<file path="src/rtl/dead_time_pkg.sv">
// Shared types and constants for the half-bridge dead-time generator.
// One-hot FSM state, request decode type, and DEAD_TIME range constants.
package dead_time_pkg;

  localparam int DEAD_TIME_DEF = 4;
  localparam int DEAD_TIME_MIN = 1;
  localparam int DEAD_TIME_MAX = 255;

  localparam int B_IDLE  = 0;
  localparam int B_HIGH  = 1;
  localparam int B_LOW   = 2;
  localparam int B_DEAD  = 3;
  localparam int B_FAULT = 4;

  typedef enum logic [4:0] {
    S_IDLE    = 5'b00001,
    S_HIGH_ON = 5'b00010,
    S_LOW_ON  = 5'b00100,
    S_DEAD    = 5'b01000,
    S_FAULT   = 5'b10000
  } state_t;

  typedef enum logic [1:0] {
    REQ_NONE = 2'd0,
    REQ_HIGH = 2'd1,
    REQ_LOW  = 2'd2
  } req_t;

  function automatic state_t req_target(
    input req_t req
  );
    state_t s;
    case (req)
      REQ_HIGH: s = S_HIGH_ON;
      REQ_LOW:  s = S_LOW_ON;
      default:  s = S_IDLE;
    endcase
    return s;
  endfunction

endpackage

</file>
<file path="src/rtl/dead_time_counter.sv">
// Loadable down-counter that times the dead interval.
// Ports: i_clk, i_rst_n, i_load, i_load_val, i_dec, o_zero.
module dead_time_counter #(
  parameter int         W       = 3,
  parameter logic [W-1:0] RST_VAL = '0
) (
  input  logic         i_clk,
  input  logic         i_rst_n,
  input  logic         i_load,
  input  logic [W-1:0] i_load_val,
  input  logic         i_dec,
  output logic         o_zero
);

  logic [W-1:0] r_cnt;

  always_ff @(posedge i_clk or negedge i_rst_n) begin
    if (!i_rst_n) begin
      r_cnt <= RST_VAL;
    end else if (i_load) begin
      r_cnt <= i_load_val;
    end else if (i_dec && (r_cnt != '0)) begin
      r_cnt <= r_cnt - W'(1);
    end
  end

  assign o_zero = (r_cnt == '0);

endmodule

</file>
<file path="src/rtl/dead_time_generator.sv">
// Turns a complementary PWM pair into non-overlapping half-bridge gates.
// In: Clock, Reset, PWM_High/Low, Enable, Fault, Fault_Clear. Out: gates, Dead_Active, Fault_Latched.
module dead_time_generator
  import dead_time_pkg::*;
#(
  parameter int DEAD_TIME = DEAD_TIME_DEF
) (
  input  logic Clock,
  input  logic Reset,
  input  logic PWM_High,
  input  logic PWM_Low,
  input  logic Enable,
  input  logic Fault,
  input  logic Fault_Clear,
  output logic Gate_High,
  output logic Gate_Low,
  output logic Dead_Active,
  output logic Fault_Latched
);

  localparam int CW = $clog2(DEAD_TIME + 1);
  localparam logic [CW-1:0] LOAD_VAL = CW'(DEAD_TIME - 1);

  logic   r_hi;
  logic   r_lo;
  logic   r_en;
  logic   r_flt;
  state_t r_state;
  req_t   w_req;
  logic   w_load;
  logic   w_dec;
  logic   w_zero;

  always_ff @(posedge Clock or negedge Reset) begin
    if (!Reset) begin
      r_hi  <= 1'b0;
      r_lo  <= 1'b0;
      r_en  <= 1'b0;
      r_flt <= 1'b0;
    end else begin
      r_hi  <= PWM_High;
      r_lo  <= PWM_Low;
      r_en  <= Enable;
      r_flt <= Fault;
    end
  end

  // Equal pairs (00/11) and Enable=0 both decode to NONE.
  always_comb begin
    w_req = REQ_NONE;
    if (r_en && r_hi && !r_lo) begin
      w_req = REQ_HIGH;
    end else if (r_en && !r_hi && r_lo) begin
      w_req = REQ_LOW;
    end
  end

  // Load on every entry into DEAD; count down only while in DEAD.
  always_comb begin
    w_load = 1'b0;
    w_dec  = 1'b0;
    if (!r_flt) begin
      unique case (1'b1)
        r_state[B_HIGH]:  w_load = (w_req != REQ_HIGH);
        r_state[B_LOW]:   w_load = (w_req != REQ_LOW);
        r_state[B_DEAD]:  w_dec  = !w_zero;
        r_state[B_FAULT]: w_load = Fault_Clear;
        default: ;
      endcase
    end
  end

  always_ff @(posedge Clock or negedge Reset) begin
    if (!Reset) begin
      r_state <= S_DEAD;
    end else if (r_flt) begin
      r_state <= S_FAULT;
    end else begin
      unique case (1'b1)
        r_state[B_IDLE]:  r_state <= req_target(w_req);
        r_state[B_HIGH]:  if (w_req != REQ_HIGH) r_state <= S_DEAD;
        r_state[B_LOW]:   if (w_req != REQ_LOW) r_state <= S_DEAD;
        r_state[B_DEAD]:  if (w_zero) r_state <= req_target(w_req);
        r_state[B_FAULT]: if (Fault_Clear) r_state <= S_DEAD;
        default:          r_state <= S_DEAD;
      endcase
    end
  end

  dead_time_counter #(
    .W       (CW),
    .RST_VAL (LOAD_VAL)
  ) u_cnt (
    .i_clk      (Clock),
    .i_rst_n    (Reset),
    .i_load     (w_load),
    .i_load_val (LOAD_VAL),
    .i_dec      (w_dec),
    .o_zero     (w_zero)
  );

  assign Gate_High     = r_state[B_HIGH];
  assign Gate_Low      = r_state[B_LOW];
  assign Dead_Active   = r_state[B_DEAD];
  assign Fault_Latched = r_state[B_FAULT];

endmodule

</file>
<file path="config.mk">
export PLATFORM = asap7
export DESIGN_NAME = dead_time_generator
export DESIGN_NICKNAME = d
export VERILOG_FILES = /design/src/rtl/dead_time_pkg.sv /design/src/rtl/dead_time_counter.sv /design/src/rtl/dead_time_generator.sv
export SDC_FILE = /design/constraint.sdc
export NUM_CORES = 1
export LEC_CHECK = 0
export ABC_AREA = 1
export ABC_CLOCK_PERIOD_IN_PS = 200
export BUFFER_PORTS_ARGS = -buffer_cell BUFx2_ASAP7_75t_R
export CAP_MARGIN = 40
export CORE_MARGIN = 1
export CORE_UTILIZATION = 50
export CORNER = BC
export CTS_CLUSTER_DIAMETER = 15
export DETAILED_ROUTE_END_ITERATION = 12
export GPL_TIMING_DRIVEN = 0
export PLACE_DENSITY = 0.71
export RECOVER_POWER = 25
export SYNTH_ARGS = -nofsm -noshare
export SYNTH_HDL_FRONTEND = slang
export SYNTH_SLANG_ARGS = --single-unit
</file>
<file path="constraint.sdc">
# times in ps, capacitances in fF
create_clock -name Clock -period 200 [get_ports Clock]
set_input_delay 40 -clock Clock [delete_from_list [all_inputs] [get_ports Clock]]
set_output_delay 40 -clock Clock [all_outputs]
set_load 2 [all_outputs]
</file>
==> impl_metrics.tcl, run 1 <==
set metrics [dict create \
    status "complete, no violations" \
    numClockSinks 12 \
    final.setup.tns_ps 0 \
    rsz0062_at_grt "false" \
    die_h_um 6.25 \
    cts-resized-gates 0 \
    worst-path-buf-inv 2 \
    final_cell_count_no_fill 112 \
    route.detailed.drc 0 \
    synth_area_um2 9.04 \
    ff2ff_path_depth 4 \
    port_buffers 10 \
    period_needed_ps 153 \
    hold_viol_final 0 \
    crit_arrival_ps 113 \
    nets 91 \
    power.density_nw_per_um2 17700 \
    cp_max_fo 3 \
    r2r_setup_slack_ps 64 \
    cap_viol_max_count 0 \
    finalMaxSlewViolations 0 \
    syn_to_final_growth_pct 25.5 \
    hp-class "input pin to flop" \
    io_pins 11 \
    cts_made_buffers 3 \
    grt_pass1_wl_um 215 \
    most-common-layout-cells "BUFx2 (13), DFFASRHQNx1 (12), TIEHIx1 (12)" \
    worst_pin_slew_ps 41.7 \
    synth_xor_area_share_pct 1.77 \
    detail-route-antenna-nets 0 \
    hold_depth 1 \
    fillers 105 \
    drive_gt1_share_pct 34.1 \
    power.total_uw 201 \
    dr.first_iter.drc_count 1 \
    synth-simple-area-share_pct 29.2 \
    seqPwrFrac_pct 46.8 \
    dpl.cell_count 109 \
    crit_family "flip-flops" \
    internal_power_uw 131 \
    total_leakage_power_uw 0.00505 \
    antenna_cells 0 \
    rr_endpoint "r_state[0]" \
    grt_pass1_vias 523 \
    clock_power_share_pct 23.5 \
    hp-start "PWM_High" \
    path_clk_slew_ps 15 \
    start_util_pct 53.0 \
    gp_congestion 0.479 \
    slew_headroom_pct 87.0 \
    r2r-start "u_cnt.r_cnt[0]" \
    synth_seq_cells 12 \
    syn_inst 58 \
    clock_latency_ps 29 \
    ctsHoldBuffers 0 \
    wl_per_cell_um 1.09 \
    synth_compound_area_share_pct 11.3 \
    startpoint_type "flop" \
    ys_warn_count 1 \
    rows 15 \
    dr.pass1.iters 2 \
    synth_comb_area_leader "simple AND/OR/NAND/NOR gates" \
    cp_slowest_cell "DFFASRHQNx1" \
    htreeDepth 1 \
    cts_tree "built" \
    max_freq_mhz 6550 \
    irDropWorstVdd_mv 4.12 \
    coreArea_um2 17.1 \
    cp.required_ps 160 \
    final_common_cell "BUFx2" \
    worstSetupPathType "flop to output port" \
    p_sw_uw 70.2 \
    clock_path_buffers 2 \
    synth_fa_ha_area_share_pct 0 \
    p_sw_share_pct 34.8 \
    comb_power_share_pct 29.7 \
    cts_setup_buffers 0 \
    synthDistinctLibCells 21 \
    grt_max_degree 13 \
    min_to "r_hi" \
    synth.avg_cell_area_um2 0.156 \
    synth_seq_area_share_pct 50.3 \
    max_stage_delay_ps 51 \
    fin_skew_ps 1.60 \
    vias_per_cell 4.78 \
    finalSetupViolCount 0 \
    drt_wl_total_um 122 \
    vias 535 \
    crit_chain "INVx1 > BUFx2" \
    worstSetupEndpointType "output port" \
    gr-total-overflow 0 \
    die_x_um 6.25 \
    root_buffer "BUFx2" \
    hpwl_um 104 \
    finalCritPeriodShare_pct 76.3 \
    die-area_um2 39.1 \
    track_usage_pct 4.92 \
]
==> power groups by stage <==
| stage | sequential, uW | combinational, uW | clock [uW] |
|---|---|---|---|
| after floorplan | 95.2 | 50.2 | 0 |
| after global placement | 95.7 | 59.8 | 0 |
| after detailed placement | 95.9 | 60.0 | 0 |
| after CTS | 94.1 | 60.3 | 48.5 |
| after global routing | 95.1 | 63.0 | 50.6 |
| final | 94.2 | 59.8 | 47.2 |
==> final cells by class <==
type / count / area (um2) / area share [%]
Tap cell: 30 / 0.875 / 7.71
Clock buffer: 3 / 0.219 / 1.93
Timing Repair Buffer: 10 / 0.729 / 6.43
Buffer: 1 / 0.146 / 1.29
Sequential cell: 12 / 4.55 / 40.1
Multi-Input combinational cell: 35 / 3.82 / 33.7
Inverter: 9 / 0.481 / 4.24
Tie cell: 12 / 0.525 / 4.63
==> kinds of logic (layout without fill, tap and decap cells) <==
| group | count (synthesis) | after routing |
|---|---|---|
| other | 1 | 12 |
| buffers and inverters | 10 | 23 |
| XOR/XNOR | 1 | 1 |
| flip-flops | 12 | 12 |
| AND/OR/NAND/NOR | 26 | 26 |
| AO/OA/AOI/OAI | 8 | 8 |
==> state kept, by name, indices dropped and copies added (netlist names) <==
name and cells:
r_state 5, r_lo 1, r_flt 1, u_cnt.r_cnt 3, r_hi 1, r_en 1
==> layer usage <==
layer / global-route usage [%] / routed length [um] / vias to the layer above / part of all wire (%)
M7: 0 / 0 / - / 0
M6: 0 / 0 / 0 / 0
M5: 3.33 / 6 / 0 / 4.9
M4: 2.67 / 13 / 9 / 11
M3: 9.39 / 60 / 29 / 49
M2: 9.02 / 41 / 283 / 34
M1: - / - / 214 / -
==> synthesized netlist by cell type <==
cell	number	area (um2)
AO21x1	1	0.0875
NOR2x2	2	0.292
INVx1	5	0.219
OR4x1	1	0.102
OAI21x1	5	0.583
XOR2x2	1	0.160
AND2x2	2	0.175
NAND3x1	1	0.160
TIEHIx1	1	0.0437
NOR3x1	1	0.160
NAND2x2	1	0.146
OR2x2	1	0.0875
NAND2x1	7	0.612
INVx4	1	0.0875
AOI21x1	1	0.117
AO31x2	1	0.233
INVx2	3	0.175
AND3x2	2	0.204
NOR2x1	8	0.700
BUFx6f	1	0.146
DFFASRHQNx1	12	4.55
==> stage by stage <==
step                setup slack, ps  cell area, um2  hold WS, ps  utilization (%)
finish                         47.4            11.3         8.13             66.5
CTS                            46.1            11.3         7.45             66.5
global placement               67.9            11.1         41.0             65.2
detailed placement             66.5            11.1         41.1             65.2
global route                   43.0            11.3         6.13             66.5
floorplan                      70.9            9.52         14.2                -
==> worst max path at each step <==
stage / from / end / slack (ps) / cells past startpoint
floorplan: u_cnt.r_cnt[0] / u_cnt.r_cnt[0] / 71 / 5
global placement: u_cnt.r_cnt[0] / u_cnt.r_cnt[0] / 68 / 5
detailed placement: u_cnt.r_cnt[0] / u_cnt.r_cnt[0] / 66 / 5
CTS: r_state[1] / Gate_High / 46 / 2
global route: r_state[1] / Gate_High / 43 / 2
finish: r_state[1] / Gate_High / 47 / 2
No activity file was read; power rests on OpenSTA's default activity.
==> inputs of run 2 (changes only) <==
- ABC_CLOCK_PERIOD_IN_PS: 200 -> 150
- clock period: 200 -> 150 ps (I/O delays scaled with it)
==> impl_metrics.tcl, run 2 (same netlist as run 1, synthesis figures left out) <==
set metrics [dict create \
    hold_viol_final 0 \
    most-common-layout-cells "BUFx2 (17), DFFASRHQNx1 (12), TIEHIx1 (12)" \
    rsz0062_at_grt "false" \
    worstSetupPathType "flop to output port" \
    max_freq_mhz 6980 \
    slew_headroom_pct 87.0 \
    htreeDepth 1 \
    route.detailed.drc 0 \
    cp_slowest_cell "DFFASRHQNx1" \
    grt_max_degree 13 \
    wl_m4_um 12 \
    syn_to_final_growth_pct 28.7 \
    crit_arrival_ps 113 \
    numClockSinks 12 \
    startpoint_type "flop" \
    worst_pin_slew_ps 41.8 \
    antenna_cells 0 \
    finalSetupViolCount 0 \
    drt_wl_total_um 128 \
    path_clk_slew_ps 16 \
    io_pins 11 \
    final_cell_count_no_fill 116 \
    vias 555 \
    clock_latency_ps 30 \
    crit_family "flip-flops" \
    cts_tree "built" \
    p_sw_share_pct 35.0 \
    regMostFlops "r_state" \
    cp_max_fo 3 \
    multi_input_area_um2 3.82 \
    worstSetupEndpointType "output port" \
    finalCritPeriodShare_pct 95.5 \
    dpl.cell_count 109 \
    period_needed_ps 143 \
    max_stage_delay_ps 51 \
    rows 15 \
    fillers 101 \
    seqPwrFrac_pct 46.2 \
    comb_power_share_pct 30.2 \
    clock_power_share_pct 23.6 \
    total_leakage_power_uw 0.00522 \
    drive_gt1_share_pct 37.2 \
    hpwl_um 104 \
    grt_pass1_wl_um 222 \
    worst-path-buf-inv 2 \
    crit_chain "INVx1 > BUFx2" \
    die-area_um2 39.1 \
    grt_pass1_vias 525 \
    nets 95 \
    track_usage_pct 5.10 \
    final_common_cell "BUFx2" \
    power.density_nw_per_um2 23400 \
    cap_viol_max_count 0 \
    gp_congestion 0.479 \
    gr-total-overflow 0 \
    die_h_um 6.25 \
    port_buffers 10 \
    cts_setup_buffers 0 \
    route.m3.wl_um 64 \
    seqCellArea_um2 4.55 \
    clock_path_buffers 2 \
    hp-class "input pin to asynchronous set/reset pin" \
    coreArea_um2 17.1 \
    cts_made_buffers 3 \
    fin_skew_ps 2.14 \
    m2Wirelength_um 45 \
    start_util_pct 53.0 \
    internal_power_uw 177 \
    die_x_um 6.25 \
    root_buffer "BUFx2" \
    largest_reg_flops 5 \
    vias_per_cell 4.78 \
    final.setup.tns_ps 0 \
    p_sw_uw 95.2 \
    dr.first_iter.drc_count 1 \
    largest_registers "r_state x5, u_cnt.r_cnt x3" \
    finalMaxSlewViolations 0 \
    cp.required_ps 120 \
    status "complete, no violations" \
    detail-route-antenna-nets 0 \
    dr.pass1.iters 2 \
    irDropWorstVdd_mv 4.95 \
    wl_per_cell_um 1.10 \
]
## run 2: through the flow
stage	area [um2]	power [uW]	setup slack, ps	hold WS [ps]	utilization, %
floorplan	9.52	194	20.9	4.21	-
global placement	11.1	207	17.9	31.0	65.2
detailed placement	11.1	208	16.5	31.1	65.2
CTS	11.6	273	6.12	1.08	68.2
global route	11.6	281	2.97	0.467	68.2
finish	11.6	272	6.77	0.451	68.2
## run 2: power groups by stage
stage / clock network [uW] / logic, uW / registers [uW]
global placement: 0 / 79.7 / 128
CTS: 64.7 / 82.6 / 126
finish: 64.1 / 82.1 / 126
detailed placement: 0 / 80.0 / 128
global route: 67.5 / 86.4 / 127
floorplan: 0 / 67.0 / 127
## run 2: final cells by class
| cell class | instances | share of cell area [%] |
|---|---|---|
| clock buffer | 3 | 1.88 |
| inverter | 9 | 4.14 |
| tap | 30 | 7.52 |
| timing repair buffer | 14 | 8.77 |
| sequential | 12 | 39.1 |
| multi-input combinational | 35 | 32.8 |
| tie | 12 | 4.51 |
| buffer | 1 | 1.25 |
## run 2: worst paths after layout
| check | startpoint | endpoint | slack, ps | cells past startpoint |
|---|---|---|---|---|
| setup / recovery | r_state[1] | Gate_High | 7 | 2 |
| hold / removal | Reset | r_state[0] | 0.5 | 1 |
| setup reg to reg | r_hi | u_cnt.r_cnt[0] | 15 | 5 |
| hold reg to reg | r_state[4] | r_state[4] | 45 | 1 |
| max in group asynchronous | Reset | r_state[3] | 123 | 1 |
| min in group Clock | Fault_Clear | r_state[4] | 6 | 2 |
## run 2: layer usage
metal	share of wire [%]	GRT usage (%)	vias up
M1	-	-	222
M2	35	9.13	300
M3	50	10.1	24
M4	9.4	2.67	9
M5	4.7	3.33	0
M6	0	0	0
M7	0	0	-
## run 2: timing repair
action                     4_1_cts  5_1_grt
hold endpoints to repair         4        0
hold buffers                     4        0
setup endpoints to repair        0        0
gates resized for setup          0        0
==> inputs of run 3 (changes only) <==
- CORE_ASPECT_RATIO: unset -> 0.7
- CORE_UTILIZATION: 50 -> 35
- PLACE_DENSITY: 0.71 -> 0.53
- SKIP_CTS_REPAIR_TIMING: unset -> 1
==> impl_metrics.tcl, run 3 (same netlist as run 1, synthesis figures left out) <==
set metrics [dict create \
    antenna_cells 0 \
    worst-path-buf-inv 2 \
    port_buffers 10 \
    fillers 139 \
    rows 15 \
    hp-class "input pin to asynchronous set/reset pin" \
    worstSetupPathType "flop to output port" \
    fin_ws_ps 6.77 \
    seqPwrFrac_pct 45.9 \
    comb_power_share_pct 30.2 \
    internal_power_uw 177 \
    track_usage_pct 3.93 \
    regMostFlops "r_state" \
    die_h_um 6.25 \
    largest_registers "r_state x5, u_cnt.r_cnt x3" \
    max_stage_delay_ps 51 \
    crit_chain "INVx1 > BUFx2" \
    period_needed_ps 143 \
    vias_per_cell 4.85 \
    route.detailed.drc 0 \
    crit_arrival_ps 113 \
    hold_viol_final 0 \
    detail-route-antenna-nets 0 \
    clock_latency_ps 30 \
    worst_pin_slew_ps 45.2 \
    dr.pass1.iters 2 \
    numClockSinks 12 \
    cap_viol_max_count 0 \
    gp_congestion 0.485 \
    finalMaxSlewViolations 0 \
    syn_to_final_growth_pct 28.7 \
    root_buffer "BUFx2" \
    cp_slowest_cell "DFFASRHQNx1" \
    io_pins 11 \
    coreArea_um2 24.5 \
    p_sw_uw 96.7 \
    vias 563 \
    gr-total-overflow 0 \
    cp_max_fo 3 \
    final_common_cell "BUFx2" \
    total_leakage_power_uw 0.00522 \
    drive_gt1_share_pct 37.2 \
    die_x_um 8.07 \
    fin_skew_ps 2.19 \
    power.density_nw_per_um2 23500 \
    cts_tree "built" \
    fin_area_um2 11.6 \
    slew_headroom_pct 85.9 \
    status "complete, no violations" \
    startpoint_type "flop" \
    grt_pass1_vias 546 \
    cts_made_buffers 3 \
    crit_family "flip-flops" \
    drt_wl_total_um 137 \
    most-common-layout-cells "BUFx2 (17), DFFASRHQNx1 (12), TIEHIx1 (12)" \
    hpwl_um 111 \
    p_sw_share_pct 35.4 \
    finalSetupViolCount 0 \
    max_freq_mhz 6980 \
    finalCritPeriodShare_pct 95.5 \
    clock_power_share_pct 23.9 \
    largest_reg_flops 5 \
    worstSetupEndpointType "output port" \
    htreeDepth 1 \
    rsz0062_at_grt "false" \
    start_util_pct 36.9 \
    die-area_um2 50.5 \
    clock_path_buffers 2 \
    power.total_uw 273 \
    irDropWorstVdd_mv 3.15 \
    nets 95 \
    cp.required_ps 120 \
    dr.first_iter.drc_count 17 \
    dpl_cell_area_um2 11.1 \
    final.setup.tns_ps 0 \
    grt_max_degree 13 \
    place_ws_ps 17.1 \
    wl_per_cell_um 1.18 \
    path_clk_slew_ps 16 \
    grt_pass1_wl_um 231 \
]
==> run 3: cell counts in the layout (fill, tap and decap cells not counted) <==
Identical to the previous run, type by type.
==> run 3: worst reg2reg max path: cells and delay by family (launching register included) <==
family / cells / stage delay [ps]
AOI/OAI and AO/OA: 1 / 12
xor gates and xnor gates: 1 / 21
DFF: 1 / 52
and+or+nand+nor: 3 / 38
==> run 3: power by group through the flow <==
| stage | registers [uW] | logic [uW] | clock network, uW |
|---|---|---|---|
| 2_1_floorplan | 127 | 67.0 | 0 |
| 3_3_place_gp | 128 | 80.6 | 0 |
| 3_5_place_dp | 128 | 80.1 | 0 |
| 4_1_cts | 125 | 80.6 | 65.9 |
| 5_1_grt | 127 | 86.4 | 69.1 |
| 6_report | 125 | 82.6 | 65.3 |
==> run 3: worst paths after layout <==
path,startpoint,to,slack [ps],depth (start not counted)
worst max-delay path,r_state[1],Gate_High,7,2
worst min-delay path,Reset,r_state[2],0.8,1
worst max register to register,u_cnt.r_cnt[0],u_cnt.r_cnt[0],16,5
worst min register to register,r_state[4],r_state[4],45,1
max in group asynchronous,Reset,u_cnt.r_cnt[0],123,1
min in group Clock,Fault_Clear,r_state[4],6,2
==> run 3: per-layer routing <==
layer	GRT usage (%)	wire length [um]	up-vias
M5	1.24	2	0
M7	0	0	-
M3	7.36	62	29
M1	-	-	222
M2	7.44	57	305
M4	3.32	14	7
M6	0	0	0
==> run 3: layout make-up <==
cell class / count / area (um2) / area share, %
Clock buffer: 3 / 0.219 / 1.88
Inverter: 9 / 0.481 / 4.14
Sequential cell: 12 / 4.55 / 39.1
Buffer: 1 / 0.146 / 1.25
Tie cell: 12 / 0.525 / 4.51
Multi-Input combinational cell: 35 / 3.82 / 32.8
Tap cell: 30 / 0.875 / 7.52
Timing Repair Buffer: 14 / 1.02 / 8.77
==> run 3: metrics by stage <==
stage,hold WS (ps),util (%),cells
2_1_floorplan,4.21,-,69
3_3_place_gp,31.1,45.4,109
3_5_place_dp,31.1,45.4,109
4_1_cts,-2.33,46.3,112
5_1_grt,0.513,47.5,116
6_report,0.845,47.5,116
